File: src/rtl/upsample_2x_pkg.sv
// upsample_2x_pkg: shared FSM state type and line-buffer RAM style selection for upsample_2x.
package upsample_2x_pkg;

    typedef enum logic [1:0] {
        S_PASS,
        S_DUP,
        S_ROW2
    } state_t;

    // Small line buffers go to fabric registers, larger ones to block RAM.
    function automatic string ram_style(input int depth);
        return (depth < 32) ? "logic" : "M10K";
    endfunction

endpackage

File: src/rtl/RAM.sv
// RAM: simple dual-port line-buffer memory with one-cycle registered read.
//   clk    in   clock
//   we     in   write enable
//   waddr  in   write address
//   wdata  in   write data
//   raddr  in   read address, issued in cycle t
//   q      out  read data, valid in cycle t+1
module RAM #(
    parameter int    DATA_WIDTH = 8,
    parameter int    ADDR_WIDTH = 4,
    parameter string RAM_STYLE  = "logic"
) (
    input  logic                  clk,
    input  logic                  we,
    input  logic [ADDR_WIDTH-1:0] waddr,
    input  logic [DATA_WIDTH-1:0] wdata,
    input  logic [ADDR_WIDTH-1:0] raddr,
    output logic [DATA_WIDTH-1:0] q
);

    if (RAM_STYLE == "M10K") begin : g_m10k
        (* ramstyle = "M10K" *) logic [DATA_WIDTH-1:0] mem [2**ADDR_WIDTH];
        always_ff @(posedge clk) begin
            if (we) mem[waddr] <= wdata;
            q <= mem[raddr];
        end
    end else begin : g_logic
        (* ramstyle = "logic" *) logic [DATA_WIDTH-1:0] mem [2**ADDR_WIDTH];
        always_ff @(posedge clk) begin
            if (we) mem[waddr] <= wdata;
            q <= mem[raddr];
        end
    end

endmodule

File: src/rtl/upsample_2x.sv
// upsample_2x: nearest-neighbour 2x upsampler for a channel-interleaved, sop/eop/sof/eof framed pixel stream.
//   clk, reset_n                    clock, asynchronous active-low reset
//   valid_i, data_i                 input sample, accepted on valid_i & ready_o
//   sop_i, eop_i, sof_i, eof_i      input framing, qualified by accept
//   ready_o                         high while the block passes input through
//   data_o, data_valid_o            output sample stream (four samples per input sample)
//   sop_o, eop_o, sof_o, eof_o      output framing pulses, coincident with data_valid_o
module upsample_2x
    import upsample_2x_pkg::*;
#(
    parameter int DATA_WIDTH  = 8,
    parameter int CHANNEL_NUM = 3,
    parameter int STRING_LEN  = 4
) (
    input  logic                  clk,
    input  logic                  reset_n,
    input  logic                  valid_i,
    input  logic [DATA_WIDTH-1:0] data_i,
    input  logic                  sop_i,
    input  logic                  eop_i,
    input  logic                  sof_i,
    input  logic                  eof_i,
    output logic                  ready_o,
    output logic [DATA_WIDTH-1:0] data_o,
    output logic                  data_valid_o,
    output logic                  sop_o,
    output logic                  eop_o,
    output logic                  sof_o,
    output logic                  eof_o
);

    localparam int    C  = CHANNEL_NUM;
    localparam int    L  = STRING_LEN;
    localparam int    N  = L * C;
    localparam int    AW = (N > 1) ? $clog2(N) : 1;
    localparam int    PW = (L > 1) ? $clog2(L) : 1;
    localparam int    CW = (C > 1) ? $clog2(C) : 1;
    localparam string RS = ram_style(N);

    state_t                state_q, state_d;
    logic [PW-1:0]         pix_q, pix_d;
    logic [CW-1:0]         ch_q, ch_d;
    logic                  rep_q, rep_d;
    logic                  eof_row_q, eof_row_d;
    logic                  v1_q, v1_d;
    logic                  ram1_q, ram1_d;
    logic [DATA_WIDTH-1:0] d1_q, d1_d;
    logic [3:0]            f1_q, f1_d;
    logic                  dv_q, dv_d;
    logic [DATA_WIDTH-1:0] data_q, data_d;
    logic [3:0]            f2_q, f2_d;

    logic                  acc, sync, last_ch, last_pix, first_a, row2_last;
    logic [PW-1:0]         pe;
    logic [CW-1:0]         ce;
    logic [AW-1:0]         addr;
    logic [DATA_WIDTH-1:0] ram_q;
    logic                  unused_eop;

    // Row ends are tracked by the pix/ch counters, so eop_i carries no extra information.
    assign unused_eop = eop_i;
    assign ready_o    = state_q == S_PASS;

    RAM #(
        .DATA_WIDTH(DATA_WIDTH),
        .ADDR_WIDTH(AW),
        .RAM_STYLE (RS)
    ) u_line (
        .clk  (clk),
        .we   (acc),
        .waddr(addr),
        .wdata(data_i),
        .raddr(addr),
        .q    (ram_q)
    );

    always_comb begin
        acc       = ready_o & valid_i;
        // An accepted sop_i always restarts the row at pix 0, ch 0, dropping any partial row.
        sync      = acc & sop_i;
        pe        = sync ? '0 : pix_q;
        ce        = sync ? '0 : ch_q;
        addr      = AW'(int'(pe) * C + int'(ce));
        last_ch   = ce == CW'(C - 1);
        last_pix  = pe == PW'(L - 1);
        first_a   = acc & (pe == '0) & (ce == '0);
        row2_last = (state_q == S_ROW2) & last_pix & last_ch & rep_q;
        state_d   = state_q;
        pix_d     = pix_q;
        ch_d      = ch_q;
        rep_d     = rep_q;
        eof_row_d = eof_row_q;
        if (acc) begin
            ch_d    = last_ch ? '0 : ce + 1'b1;
            pix_d   = pe;
            state_d = last_ch ? S_DUP : S_PASS;
            if (last_ch & last_pix) eof_row_d = eof_i;
        end else if (state_q == S_DUP) begin
            ch_d = last_ch ? '0 : ch_q + 1'b1;
            if (last_ch) begin
                state_d = last_pix ? S_ROW2 : S_PASS;
                pix_d   = last_pix ? '0 : pix_q + 1'b1;
                rep_d   = 1'b0;
            end
        end else if (state_q == S_ROW2) begin
            // rep_q selects the first or second copy of the current pixel.
            ch_d = last_ch ? '0 : ch_q + 1'b1;
            if (last_ch) begin
                rep_d = ~rep_q;
                if (rep_q) begin
                    pix_d   = last_pix ? '0 : pix_q + 1'b1;
                    state_d = last_pix ? S_PASS : S_ROW2;
                end
            end
        end
        // Stage 1: the direct path is delayed one cycle to line up with the RAM read latency.
        v1_d   = acc | (state_q != S_PASS);
        ram1_d = state_q != S_PASS;
        d1_d   = data_i;
        f1_d   = {first_a | ((state_q == S_ROW2) & (pix_q == '0) & (ch_q == '0) & ~rep_q),
                  ((state_q == S_DUP) & last_pix & last_ch) | row2_last,
                  first_a & sof_i,
                  row2_last & eof_row_q};
        dv_d   = v1_q;
        data_d = v1_q ? (ram1_q ? ram_q : d1_q) : '0;
        f2_d   = f1_q;
    end

    always_ff @(posedge clk or negedge reset_n) begin
        if (!reset_n) begin
            state_q   <= S_PASS;
            pix_q     <= '0;
            ch_q      <= '0;
            rep_q     <= 1'b0;
            eof_row_q <= 1'b0;
            v1_q      <= 1'b0;
            ram1_q    <= 1'b0;
            d1_q      <= '0;
            f1_q      <= '0;
            dv_q      <= 1'b0;
            data_q    <= '0;
            f2_q      <= '0;
        end else begin
            state_q   <= state_d;
            pix_q     <= pix_d;
            ch_q      <= ch_d;
            rep_q     <= rep_d;
            eof_row_q <= eof_row_d;
            v1_q      <= v1_d;
            ram1_q    <= ram1_d;
            d1_q      <= d1_d;
            f1_q      <= f1_d;
            dv_q      <= dv_d;
            data_q    <= data_d;
            f2_q      <= f2_d;
        end
    end

    assign data_o       = data_q;
    assign data_valid_o = dv_q;
    assign sop_o        = f2_q[3];
    assign eop_o        = f2_q[2];
    assign sof_o        = f2_q[1];
    assign eof_o        = f2_q[0];

endmodule

File: config.mk
export PLATFORM = ihp-sg13g2
export DESIGN_NAME = upsample_2x
export DESIGN_NICKNAME = d
export VERILOG_FILES = /design/src/rtl/upsample_2x_pkg.sv /design/src/rtl/RAM.sv /design/src/rtl/upsample_2x.sv
export SDC_FILE = /design/constraint.sdc
export NUM_CORES = 1
export LEC_CHECK = 0
export BUFFER_PORTS_ARGS = -buffer_cell sg13g2_buf_2
export CAP_MARGIN = 15
export CELL_PAD_IN_SITES_DETAIL_PLACEMENT = 1
export CELL_PAD_IN_SITES_GLOBAL_PLACEMENT = 1
export CORE_ASPECT_RATIO = 0.8
export CORE_UTILIZATION = 45
export DETAILED_ROUTE_END_ITERATION = 8
export PLACE_DENSITY_LB_ADDON = 0.25
export RECOVER_POWER = 50
export SYNTH_ARGS = -nofsm -noshare
export SYNTH_HDL_FRONTEND = slang
export SYNTH_SLANG_ARGS = --single-unit
File: constraint.sdc
create_clock -name clk -period 1.3 [get_ports clk]
set_input_delay 0.13 -clock clk [delete_from_list [all_inputs] [get_ports clk]]
set_output_delay 0.13 -clock clk [all_outputs]
set_load 0.05 [all_outputs]
==> results of run 1 <==
flip-flops by register name, indices dropped and copies added, names as in the netlist:
name and count:
state_q 2, ram1_q 1, rep_q 1, d1_q 8
u_line.g_logic.mem 104, f1_q 4, data_valid_o 1, ch_q 2
u_line.q 8, dv_d 1, eof_row_q 1, f2_q 4
pix_q 2, data_o 8
through the flow:
step	util, %	power (uW)	instances	setup WS (ns)
2_1_floorplan	-	12500	688	-0.0770
3_3_place_gp	52.8	14200	778	-0.192
3_5_place_dp	52.8	14400	778	-0.268
5_1_grt	61.5	21600	877	-0.315
6_report	61.5	20700	877	-0.201
4_1_cts	60.4	20300	860	-0.163
cells in the mapped netlist:
library cell    n
buf_2          10
or3_1           6
and3_1          2
a221oi_1        6
inv_1          10
dfrbpq_1      147
buf_1          32
nand3_1        19
buf_8           3
nand2b_1        8
nor4_1          7
tiehi           1
xor2_1          2
nor2b_1         7
nor3_1         15
a21oi_1        19
nand4_1         4
xnor2_1         2
o21ai_1        22
or4_1           2
nand3b_1        1
mux2_1        133
a21o_1          3
nand2_1        51
a22oi_1        15
buf_4           3
nor2_2          2
and2_1         15
and4_1          2
nor2_1         23
or2_1           5
area by class of cell:
class	instances	area (um^2)	share of cell area (%)
Clock buffer	49	1500	9.24
Sequential cell	147	7210	44.3
Tie cell	112	813	4.99
Inverter	10	56.2	0.345
Clock inverter	13	70.8	0.435
Multi-Input combinational cell	371	4770	29.3
Timing Repair Buffer	175	1850	11.4
worst max-delay path, delay by kind of cell, from the launching register on:
kind,cells,cell delay (ns)
mux,1,0.15
compound gates,1,0.13
simple gates,3,0.38
flops,1,0.20
buf+inv,5,0.50
final timing paths:
kind / endpoint / slack [ns] / cells after the start
setup / recovery: u_line.g_logic.mem[4][6] / -0.20 / 10
hold / removal: dv_d / 0.07 / 3
setup reg to reg: u_line.g_logic.mem[4][6] / -0.20 / 10
hold reg to reg: f2_q[1] / 0.19 / 0
max in group asynchronous: f2_q[0] / 0.44 / 4
min in group asynchronous: data_valid_o / 0.39 / 2
where the power goes:
group / internal [uW] / total (uW) / switching (uW)
Clock: 3680 / 5330 / 1660
Combinational: 3150 / 6380 / 3230
Sequential: 8400 / 9030 / 631
kinds of logic after synthesis:
family                    share of synthesized area, %
AOI/OAI and AO/OA                                 5.36
xor gates and xnor gates                         0.472
buffers and inverters                             3.99
DFF                                               58.5
muxes                                             19.6
other                                           0.0590
and+or+nand+nor                                   12.0
per-layer routing:
layer / vias to the layer above / wire [um] / GRT usage [%]
Metal5: - / 84 / 0
Metal4: 4 / 1120 / 0.175
Metal3: 146 / 12400 / 15.0
Metal2: 2504 / 14800 / 22.1
Metal1: 2619 / - / -
what timing repair did:
action,CTS,global route
endpoints found under the setup margin,105,107
hold buffers,9,0
gates resized for setup,39,45
pin swaps,12,25
hold endpoints to repair,10,0
setup buffers,12,20
==> impl_table.tex, run 1 <==
\begin{tabular}{lr}
\hline
Metric & Value \\
\hline
\multicolumn{2}{l}{\textbf{Run status}} \\
Status & complete, but fails checks \\
Violations in the final reports & max-fanout violations, negative setup slack \\
\multicolumn{2}{l}{\textbf{Power and ir drop}} \\
Maximum resistive drop on vdd & between 15 and 20 mV \\
Lkg Pwr & 0.681 uW \\
Power density cells & around 1300 nW/um\^{}2 \\
\multicolumn{2}{l}{\textbf{Placement}} \\
Final HPWL from detailed placement & roughly 19 mm \\
Cell area reported after detailed placement & about 14,000 um\^{}2 \\
Gpl congestion & between 0.4 and 0.5 \\
Count of input and output buffers & 27 \\
\multicolumn{2}{l}{\textbf{Synthesis}} \\
Synth Cell Area & between 10,000 and 15,000 um\^{}2 \\
Mapped Cells & about 580 \\
Count of different cell masters after synthesis & 31 \\
Syn\_area\_per\_cell & $\sim$21 um\^{}2 \\
Cell type with the largest total area after synthesis & dfrbpq\_1 \\
Synthesis-stage register bit count & about 150 \\
Count of warnings emitted by yosys & 3 \\
Register area share after synthesis & 58.5\% \\
Dominant cells by area after synthesis & dfrbpq\_1 59\%, mux2\_1 20\%, nand2\_1 3.0\% \\
Share of the synthesized area in the top cell type & 58.5\% \\
\multicolumn{2}{l}{\textbf{Layout}} \\
Number of filler cells placed in the layout & $\sim$1,600 \\
Most frequent cells in the layout & 142 x dfrbpq\_1, 133 x mux2\_1, 112 x tiehi \\
Layout area overhead & 32.3\% \\
Leading cell type in the layout, fill and taps excluded & dfrbpq\_1 \\
Fin area & 16,300 um\^{}2 \\
Fraction of layout instances using a drive strength above 1 & a little under a fifth \\
Nets & just under 900 \\
Number of antenna cells inserted & 0 \\
\multicolumn{2}{l}{\textbf{Setup path}} \\
Arrival time reported for the critical path endpoint & roughly 1.8 ns \\
Endpoint type of the worst setup path & register \\
CP max stage cell & dfrbpq\_2 \\
CP Max Fanout & 6 \\
Delay of the slowest critical-path stage & 0.20 ns \\
Startpoint of the most critical setup path & ch\_q[1] \\
Req. time, crit path & 1.56 ns \\
Cell chain of the critical path & buf\_2, buf\_1, or2\_1, a22oi\_1, nand2b\_2, buf\_1, nor3\_2, buf\_1, buf\_1, mux2\_1 \\
Kind of critical path & register to register \\
Cell with the most instances on the worst path & buf\_1 \\
Category of the worst setup path launch point & register \\
Reg-to-reg critical path startpoint & ch\_q[1] \\
\multicolumn{2}{l}{\textbf{Timing}} \\
Final hold slack & roughly 0.067 ns \\
Final-report hold violation count & 0 \\
Worst-case clock skew & around 0.023 ns \\
Least-Margin Pin Slew & 0.271 ns \\
Maximum clock frequency & between 600 and 700 MHz \\
Setup violators final & 73 \\
Setup\_tns & -7.96 ns \\
Max-fanout violation count & 1 \\
Final period demand of the worst path & about 1.5 ns \\
Worst slew margin & about nine tenths \\
Setup repair after global routing missed its margin & true \\
Share of the clock period used by the worst path & 115\% \\
Number of max-slew violations in the final report & 0 \\
Slack of the critical path & -0.201 ns \\
\multicolumn{2}{l}{\textbf{Clock tree}} \\
Deepest level of the CTS H-tree & 5 \\
Root buffer cell & buf\_8 \\
Cts bufs inserted & 49 \\
Clock tree from TritonCTS & built \\
CTS clock-pin slew for the worst setup and hold paths & $\sim$0.030 ns \\
Clock sinks & 147 \\
Clock latency of the later-clocked register in the worst-skew pair & 0.38 ns \\
Buffer depth of the longest clock path & 3 \\
\multicolumn{2}{l}{\textbf{Routing}} \\
Ratio of routed vias to standard cells & around 6.0 \\
Final ANT Viol Nets & 0 \\
Post-DR wirelength/cell & 32.4 um \\
Number of design rule violations left after detail routing & 0 \\
Via count & $\sim$5,300 \\
Total length of routed wires & 28.4 mm \\
First-pass iteration count of the detailed router & 4 \\
Number of DRC markers after the initial detailed-route iteration & 308 \\
\multicolumn{2}{l}{\textbf{Flow run}} \\
Max capacitance violation total & 0 \\
\multicolumn{2}{l}{\textbf{Min path}} \\
Class of the worst hold path & primary input to register \\
Worst hold path startpoint & valid\_i \\
\multicolumn{2}{l}{\textbf{Floorplan}} \\
Well tap count & 0 \\
Initial core utilization & a little under half \\
Overall die area & 40,200 um\^{}2 \\
Standard-cell rows & 38 \\
Die Span X & between 200 and 250 um \\
Number of primary I/O pins & 29 \\
Vertical die dimension & roughly 180 um \\
Core box area & between 20,000 and 30,000 um\^{}2 \\
\multicolumn{2}{l}{\textbf{Global routing}} \\
Wire length of the first global-routing pass & 41.2 mm \\
Via count of the first global-routing pass & between 5,000 and 6,000 \\
Overall fraction of global-route tracks in use & 9.14\% \\
Pin count of the biggest net entering global routing & 17 \\
Overflow left after global routing & 0 \\
Number of antenna violations at the first check in global routing & 0 \\
\hline
\end{tabular}
Note: power is estimated with default switching activity, not from simulation.
==> run 2, diff against run 1 <==
--- a/config.mk
+++ b/config.mk
@@ -10,10 +10,11 @@
 export CELL_PAD_IN_SITES_DETAIL_PLACEMENT = 1
 export CELL_PAD_IN_SITES_GLOBAL_PLACEMENT = 1
 export CORE_ASPECT_RATIO = 0.8
-export CORE_UTILIZATION = 45
+export CORE_UTILIZATION = 36
 export DETAILED_ROUTE_END_ITERATION = 8
 export PLACE_DENSITY_LB_ADDON = 0.25
 export RECOVER_POWER = 50
 export SYNTH_ARGS = -nofsm -noshare
 export SYNTH_HDL_FRONTEND = slang
+export SYNTH_HIERARCHICAL = 1
 export SYNTH_SLANG_ARGS = --single-unit
==> impl_table.tex, run 2 <==
\begin{tabular}{lr}
\hline
Metric & Value \\
\hline
\multicolumn{2}{l}{\textbf{Synthesis}} \\
Cell type with the largest total area after synthesis & dfrbpq\_1 \\
Primary FF master, synth & dfrbpq\_1 \\
Main combinational cell family by area after synthesis & multiplexers \\
Synth Cell Area & $\sim$14,000 um\^{}2 \\
Count of warnings emitted by yosys & 4 \\
Share of synthesized area spent on multiplexers & a little over a quarter \\
Compound-cell area share of the yosys netlist & $\sim$2.7\% \\
Top-count cell post-synth & dfrbpq\_1 \\
Post-synthesis share of cell area spent on xor and xnor gates & less than 1\% \\
Count of different cell masters after synthesis & 31 \\
Register area share after synthesis & between 50\% and 60\% \\
Dominant cells by area after synthesis & dfrbpq\_1 59\%, mux2\_1 16\%, mux4\_1 8.6\% \\
Mapped Cells & between 500 and 600 \\
Most frequent cells after synthesis & 171 x dfrbpq\_1, 121 x mux2\_1, 32 x mux4\_1 \\
Share of the synthesized area in the top cell type & $\sim$59\% \\
Synthesized-area fraction occupied by and/or/nand/nor cells & 5.71\% \\
Syn\_area\_per\_cell & between 20 and 30 um\^{}2 \\
Synthesis-stage register bit count & $\sim$170 \\
\multicolumn{2}{l}{\textbf{Layout}} \\
Layout area overhead & 28.9\% \\
Nets & about 850 \\
Register with the most flip-flops & u\_line/g\_logic.mem \\
Fin area & about 18,000 um\^{}2 \\
Number of flip-flops in the largest register & 128 \\
Most frequent cells in the layout & 167 x dfrbpq\_1, 136 x tiehi, 121 x mux2\_1 \\
Leading cell type in the layout, fill and taps excluded & dfrbpq\_1 \\
Fraction of layout instances using a drive strength above 1 & between 20\% and 30\% \\
Number of antenna cells inserted & 0 \\
\multicolumn{2}{l}{\textbf{Timing}} \\
Worst slew margin & between 80\% and 90\% \\
Share of the clock period used by the worst path & 114\% \\
Worst-case clock skew & 0.0177 ns \\
Least-Margin Pin Slew & $\sim$0.26 ns \\
Number of max-slew violations in the final report & 0 \\
Final-report hold violation count & 0 \\
Max-fanout violation count & 1 \\
Final period demand of the worst path & around 1.5 ns \\
Slack of the critical path & -0.184 ns \\
Setup\_tns & -15.92 ns \\
Setup violators final & about 140 \\
Setup repair after global routing missed its margin & true \\
Maximum clock frequency & a little under 700 MHz \\
\multicolumn{2}{l}{\textbf{Power and ir drop}} \\
Maximum resistive drop on vdd & $\sim$22 mV \\
Lkg Pwr & 1.34 uW \\
Power density cells & between 1000 and 1500 nW/um\^{}2 \\
\multicolumn{2}{l}{\textbf{Global routing}} \\
Metal3 track demand over resource in global routing & a little under an eighth \\
Via count of the first global-routing pass & between 5,000 and 6,000 \\
Overall fraction of global-route tracks in use & 6.74\% \\
Wire length of the first global-routing pass & 41.5 mm \\
GR peak layer & Metal2 \\
Metal2 usage & about 16\% \\
Pin count of the biggest net entering global routing & 17 \\
Metal4 global-route usage & 0\% \\
Number of antenna violations at the first check in global routing & 0 \\
Overflow left after global routing & 0 \\
\multicolumn{2}{l}{\textbf{Floorplan}} \\
Die Span X & approximately 260 um \\
Overall die area & about 54,000 um\^{}2 \\
Number of primary I/O pins & 29 \\
Well tap count & 0 \\
Vertical die dimension & about 210 um \\
Initial core utilization & between 30\% and 40\% \\
Core box area & roughly 38,000 um\^{}2 \\
Standard-cell rows & 46 \\
\multicolumn{2}{l}{\textbf{Setup path}} \\
Cell chain of the critical path & buf\_2, xnor2\_1, xnor2\_1, nor2\_2, buf\_1, nand3b\_1, buf\_4, nor3\_2, buf\_8, mux2\_1 \\
Category of cells accounting for the largest share of critical-path delay & buffers and inverters \\
Critical path buffer and inverter count & 4 \\
CP max stage cell & dfrbpq\_2 \\
Category of the worst setup path launch point & register \\
Endpoint type of the worst setup path & register \\
Delay of the slowest critical-path stage & around 0.21 ns \\
Kind of critical path & register to register \\
Req. time, crit path & 1.54 ns \\
CP Max Fanout & 7 \\
Cell with the most instances on the worst path & xnor2\_1 \\
Arrival time reported for the critical path endpoint & about 1.7 ns \\
\multicolumn{2}{l}{\textbf{Routing}} \\
Ratio of routed vias to standard cells & around 5.7 \\
Number of DRC markers after the initial detailed-route iteration & 196 \\
Total length of routed wires & 26.9 mm \\
Post-DR wirelength/cell & roughly 32 um \\
Via count & slightly below 5,000 \\
Final ANT Viol Nets & 0 \\
Number of design rule violations left after detail routing & 0 \\
First-pass iteration count of the detailed router & 4 \\
\multicolumn{2}{l}{\textbf{Placement}} \\
Gpl congestion & about 0.44 \\
Cell area reported after detailed placement & approximately 16,000 um\^{}2 \\
Final HPWL from detailed placement & between 15 and 20 mm \\
Setup slack at placement & -0.260 ns \\
Count of input and output buffers & 27 \\
\multicolumn{2}{l}{\textbf{Clock tree}} \\
Clock latency of the later-clocked register in the worst-skew pair & roughly 0.38 ns \\
CTS clock-pin slew for the worst setup and hold paths & $\sim$0.030 ns \\
Clock sinks & 171 \\
Root buffer cell & buf\_8 \\
Buffer depth of the longest clock path & 3 \\
Deepest level of the CTS H-tree & 5 \\
Cts bufs inserted & a little under 50 \\
Clock tree from TritonCTS & built \\
\multicolumn{2}{l}{\textbf{Min path}} \\
Class of the worst hold path & primary input to register \\
\multicolumn{2}{l}{\textbf{Flow run}} \\
Max capacitance violation total & 0 \\
\multicolumn{2}{l}{\textbf{Run status}} \\
Status & complete, but fails checks \\
Violations in the final reports & max-fanout violations, negative setup slack \\
\hline
\end{tabular}
-- run 2: cell count changes in the layout (fill, tap and decap cells not counted), moves of 16 or more --
cell and delta:
tiehi +24, dfrbpq_1 +25, mux2_2 +16, mux4_1 +32, nand2_1 -34, nand3_1 -16
-- run 2: cells by family (layout without fill, tap and decap cells) --
family	Yosys count	in the layout
AO/OA/AOI/OAI	38	38
XOR/XNOR	2	2
buffers and inverters	63	241
flip-flops	171	171
multiplexers	169	169
other	1	136
AND/OR/NAND/NOR	88	88
-- run 2: cell type report --
cell class              count  area, um^2
inverters                   8        45.4
flip-flops and latches    171        8380
tie cells                 136         987
repair buffers            173        2110
clock inverters            11        59.9
clock buffers              49        1500
multi-input cells         297        5080
fillers                  2345       20200
-- run 2: metrics by stage --
stage          power, uW  hold slack (ns)  utilization, %  cells
2_1_floorplan      15800            0.162               -    667
3_3_place_gp       18000            0.186            41.6    748
3_5_place_dp       18200            0.186            41.6    748
4_1_cts            24100           0.0968            46.9    834
5_1_grt            25300           0.0846            47.3    845
6_report           24300            0.102            47.3    845
-- run 2: path summary, 6_finish.rpt --
| check | start | to | slack (ns) | depth (start not counted) |
|---|---|---|---|---|
| worst max-delay path | ch_q[1] | u_line/g_logic.mem[1][7] | -0.18 | 10 |
| worst min-delay path | valid_i | dv_d | 0.10 | 3 |
| worst max register to register | ch_q[1] | u_line/g_logic.mem[1][7] | -0.18 | 10 |
| worst min register to register | f1_q[1] | f2_q[1] | 0.19 | 0 |
| max in group asynchronous | reset_n | ch_q[1] | 0.55 | 3 |
| min in group asynchronous | reset_n | data_o[2] | 0.41 | 2 |
-- run 2: repair_timing --
action,CTS,global route
pin swaps,29,22
endpoints found under the setup margin,136,136
hold endpoints to repair,20,0
setup buffers,15,11
hold buffers,11,0
gates resized for setup,31,22
-- run 2: per-layer routing --
| layer | share of wire, % | wire (um) | up-vias |
|---|---|---|---|
| Metal1 | - | - | 2567 |
| Metal2 | 54 | 14500 | 2241 |
| Metal3 | 45 | 12200 | 36 |
| Metal4 | 0.71 | 192 | 0 |
| Metal5 | 0 | 0 | - |
-- run 2: worst register-to-register path: cells and delay by family (launching register included) --
family / cells / stage delay, ns
buffers and inverters: 4 / 0.41
flip-flops: 1 / 0.21
XOR/XNOR: 2 / 0.23
AND/OR/NAND/NOR: 3 / 0.35
multiplexers: 1 / 0.17
-- run 2: report_power, final --
group	internal [uW]	total, uW	switching, uW
combinational	4860	8090	3230
clock	3680	5390	1720
sequential	10000	10800	742
==> run 3, diff against run 2 <==
--- a/config.mk
+++ b/config.mk
@@ -5,6 +5,7 @@
 export SDC_FILE = /design/constraint.sdc
 export NUM_CORES = 1
 export LEC_CHECK = 0
+export ABC_AREA = 1
 export BUFFER_PORTS_ARGS = -buffer_cell sg13g2_buf_2
 export CAP_MARGIN = 15
 export CELL_PAD_IN_SITES_DETAIL_PLACEMENT = 1
==> impl_table.tex, run 3 <==
\begin{tabular}{lr}
\hline
Metric & Value \\
\hline
\multicolumn{2}{l}{\textbf{Run status}} \\
Status & complete, but fails checks \\
Violations in the final reports & max-fanout violations, negative setup slack \\
\multicolumn{2}{l}{\textbf{Floorplan}} \\
Vertical die dimension & around 220 um \\
Number of primary I/O pins & 29 \\
Core box area & between 40,000 and 50,000 um\^{}2 \\
Well tap count & 0 \\
Die Span X & between 200 and 300 um \\
Initial core utilization & 36.8\% \\
Standard-cell rows & 47 \\
Overall die area & between 50,000 and 60,000 um\^{}2 \\
\multicolumn{2}{l}{\textbf{Placement}} \\
Count of input and output buffers & 27 \\
Final HPWL from detailed placement & approximately 24 mm \\
Placed Cells & between 1,000 and 1,500 \\
Gpl congestion & 0.442 \\
\multicolumn{2}{l}{\textbf{Synthesis}} \\
Mapped Cells & 931 \\
Share of the synthesized area in the top cell type & between 50\% and 60\% \\
Syn\_area\_per\_cell & between 15 and 20 um\^{}2 \\
Count of different cell masters after synthesis & 26 \\
Synthesis-stage register bit count & 171 \\
Primary FF master, synth & dfrbpq\_1 \\
Count of warnings emitted by yosys & 4 \\
Top-count cell post-synth & nand2\_1 \\
Dominant cells by area after synthesis & dfrbpq\_1 57\%, nand2\_1 11\%, o21ai\_1 7.5\% \\
Synth Cell Area & 14,700 um\^{}2 \\
Register area share after synthesis & a little under three fifths \\
Most frequent cells after synthesis & 226 x nand2\_1, 171 x dfrbpq\_1, 122 x o21ai\_1 \\
Cell type with the largest total area after synthesis & dfrbpq\_1 \\
\multicolumn{2}{l}{\textbf{Power and ir drop}} \\
Power density cells & 1290 nW/um\^{}2 \\
Lkg Pwr & approximately 1.3 uW \\
Internal Pwr Total & 18,300 uW \\
Power share of the combinational group & roughly 39\% \\
Clk pwr share & around a fifth \\
Fraction of power spent switching nets & between 20 and 30\% \\
Power spent charging and discharging nets & $\sim$7700 uW \\
Fraction of power consumed by sequential logic & 40.1\% \\
Maximum resistive drop on vdd & about 28 mV \\
\multicolumn{2}{l}{\textbf{Setup path}} \\
Capture point of the worst reg-to-reg path & u\_line/q[0] \\
Worst Reg-to-Reg Cells & 17 \\
Cell chain of the critical path & nor2\_2, nand3\_1, buf\_2, nand3\_1, nand2b\_1, nand2\_1, o21ai\_1, buf\_8, buf\_16, buf\_16, buf\_8, buf\_1, nand2\_1, nand3\_1, nand3\_1, nand3\_1, nand2\_1 \\
CP Max Fanout & 6 \\
Endpoint type of the worst setup path & register \\
Reg-to-reg critical path startpoint & state\_q[0] \\
CP max stage cell & dfrbpq\_2 \\
Register-to-Register Setup Slack & -0.46 ns \\
Req. time, crit path & approximately 1.6 ns \\
Kind of critical path & register to register \\
Category of the worst setup path launch point & register \\
Delay of the slowest critical-path stage & around 0.18 ns \\
Arrival time reported for the critical path endpoint & between 2 and 2.5 ns \\
Cell with the most instances on the worst path & nand3\_1 \\
\multicolumn{2}{l}{\textbf{Layout}} \\
Number of flip-flops in the largest register & 128 \\
Most frequent cells in the layout & 202 x nand2\_1, 169 x dfrbpq\_1, 136 x tiehi \\
Register with the most flip-flops & u\_line/g\_logic.mem \\
Leading cell type in the layout, fill and taps excluded & nand2\_1 \\
Nets & approximately 1,300 \\
Post-layout instance count excluding filler cells & 1,313 \\
Fraction of layout instances using a drive strength above 1 & 20.0\% \\
Number of antenna cells inserted & 0 \\
Number of filler cells placed in the layout & around 2,700 \\
Layout area overhead & 36.3\% \\
\multicolumn{2}{l}{\textbf{Global routing}} \\
Overall fraction of global-route tracks in use & between 7 and 8\% \\
Overflow left after global routing & 0 \\
Wire length of the first global-routing pass & between 50 and 60 mm \\
Via count of the first global-routing pass & around 7,600 \\
Pin count of the biggest net entering global routing & 17 \\
Number of antenna violations at the first check in global routing & 0 \\
\multicolumn{2}{l}{\textbf{Routing}} \\
Number of design rule violations left after detail routing & 0 \\
First-pass iteration count of the detailed router & 4 \\
Final ANT Viol Nets & 0 \\
Ratio of routed vias to standard cells & $\sim$5.4 \\
Via count & $\sim$7,000 \\
Number of DRC markers after the initial detailed-route iteration & $\sim$300 \\
Total length of routed wires & $\sim$33 mm \\
Post-DR wirelength/cell & roughly 25 um \\
\multicolumn{2}{l}{\textbf{Clock tree}} \\
Root buffer cell & buf\_8 \\
Deepest level of the CTS H-tree & 5 \\
Clock sinks & between 150 and 200 \\
Clock latency of the later-clocked register in the worst-skew pair & 0.37 ns \\
Cts bufs inserted & 49 \\
CTS clock-pin slew for the worst setup and hold paths & about 0.03 ns \\
Buffer depth of the longest clock path & 3 \\
Clock tree from TritonCTS & built \\
\multicolumn{2}{l}{\textbf{Min path}} \\
Hold Path Depth & 0 \\
Worst hold path startpoint & f1\_q[0] \\
Class of the worst hold path & register to register \\
Destination of the worst hold path & f2\_q[0] \\
\multicolumn{2}{l}{\textbf{Timing}} \\
Setup repair after global routing missed its margin & true \\
Setup\_tns & -51.62 ns \\
Maximum clock frequency & between 500 and 600 MHz \\
Final-report hold violation count & 0 \\
Worst-case clock skew & approximately 0.0063 ns \\
Number of max-slew violations in the final report & 0 \\
Share of the clock period used by the worst path & 135\% \\
Final period demand of the worst path & roughly 1.8 ns \\
Worst slew margin & approximately 87\% \\
Setup violators final & approximately 140 \\
Max-fanout violation count & 1 \\
Slack of the critical path & -0.459 ns \\
Least-Margin Pin Slew & about 0.32 ns \\
\multicolumn{2}{l}{\textbf{Flow run}} \\
Max capacitance violation total & 0 \\
\hline
\end{tabular}
## run 3: worst max-delay path, delay by kind of cell (launching register included)
family	cells	cell delay, ns
simple gates	10	0.84
flops	1	0.18
compound gates	1	0.08
buf+inv	6	0.53
## run 3: how the worst max path moves through the flow
stage | to | slack, ns | startpoint
4_1_cts | u_line/q[3] | -0.45 | state_q[1]
2_1_floorplan | u_line/g_logic.mem[5][3] | -0.42 | state_q[0]
6_report | u_line/q[0] | -0.46 | state_q[0]
5_1_grt | u_line/q[0] | -0.61 | state_q[0]
3_5_place_dp | u_line/q[0] | -0.98 | state_q[0]
3_3_place_gp | u_line/q[0] | -0.46 | state_q[0]
## run 3: cell families after synthesis
family          count (synthesis)  synth area share (%)
simple gates                  453                  25.1
compound gates                177                  11.0
flops                         171                  56.8
buf+inv                       128                  6.97
xor+xnor                        1                0.0985
other cells                     1                0.0492
## run 3: per-stage QoR
stage               hold slack [ns]  setup WS, ns  power, uW  utilization (%)  area [um^2]
global route                  0.195        -0.611      27400             50.1        20100
CTS                           0.120        -0.452      25600             49.2        19700
finish                        0.193        -0.459      26000             50.1        20100
global placement              0.186        -0.455      19000             43.5        17400
floorplan                     0.162        -0.425      15500                -        16000
detailed placement            0.187        -0.975      19200             43.5        17400
## run 3: power groups by stage
stage / clock network, uW / registers (uW) / logic (uW)
after floorplan: 0 / 10500 / 5040
after global placement: 0 / 10500 / 8520
after detailed placement: 0 / 10500 / 8740
after CTS: 5490 / 10400 / 9710
after global routing: 5740 / 10500 / 11100
final: 5440 / 10400 / 10100
## run 3: repair_timing
| action | 4_1_cts | 5_1_grt |
|---|---|---|
| pin swaps | 24 | 23 |
| hold buffers | 12 | 0 |
| hold endpoints to repair | 17 | 0 |
| setup buffers | 22 | 14 |
| setup endpoints to repair | 136 | 143 |
| resized for setup | 59 | 48 |
## run 3: cell type report
type	count	area, um^2	share of cell area, %
Clock buffer	49	1500	7.49
Timing Repair Buffer	241	3200	15.9
Sequential cell	171	8380	41.7
Inverter	74	441	2.19
Tie cell	136	987	4.91
Multi-Input combinational cell	631	5520	27.5
Clock inverter	11	59.9	0.298
## run 3: metal layers
layer	GRT usage [%]	routed length [um]	vias to the layer above
Metal4	0	431	3
Metal3	13.5	15800	64
Metal2	18.8	17100	3252
Metal1	-	-	3768
Metal5	0	13	-
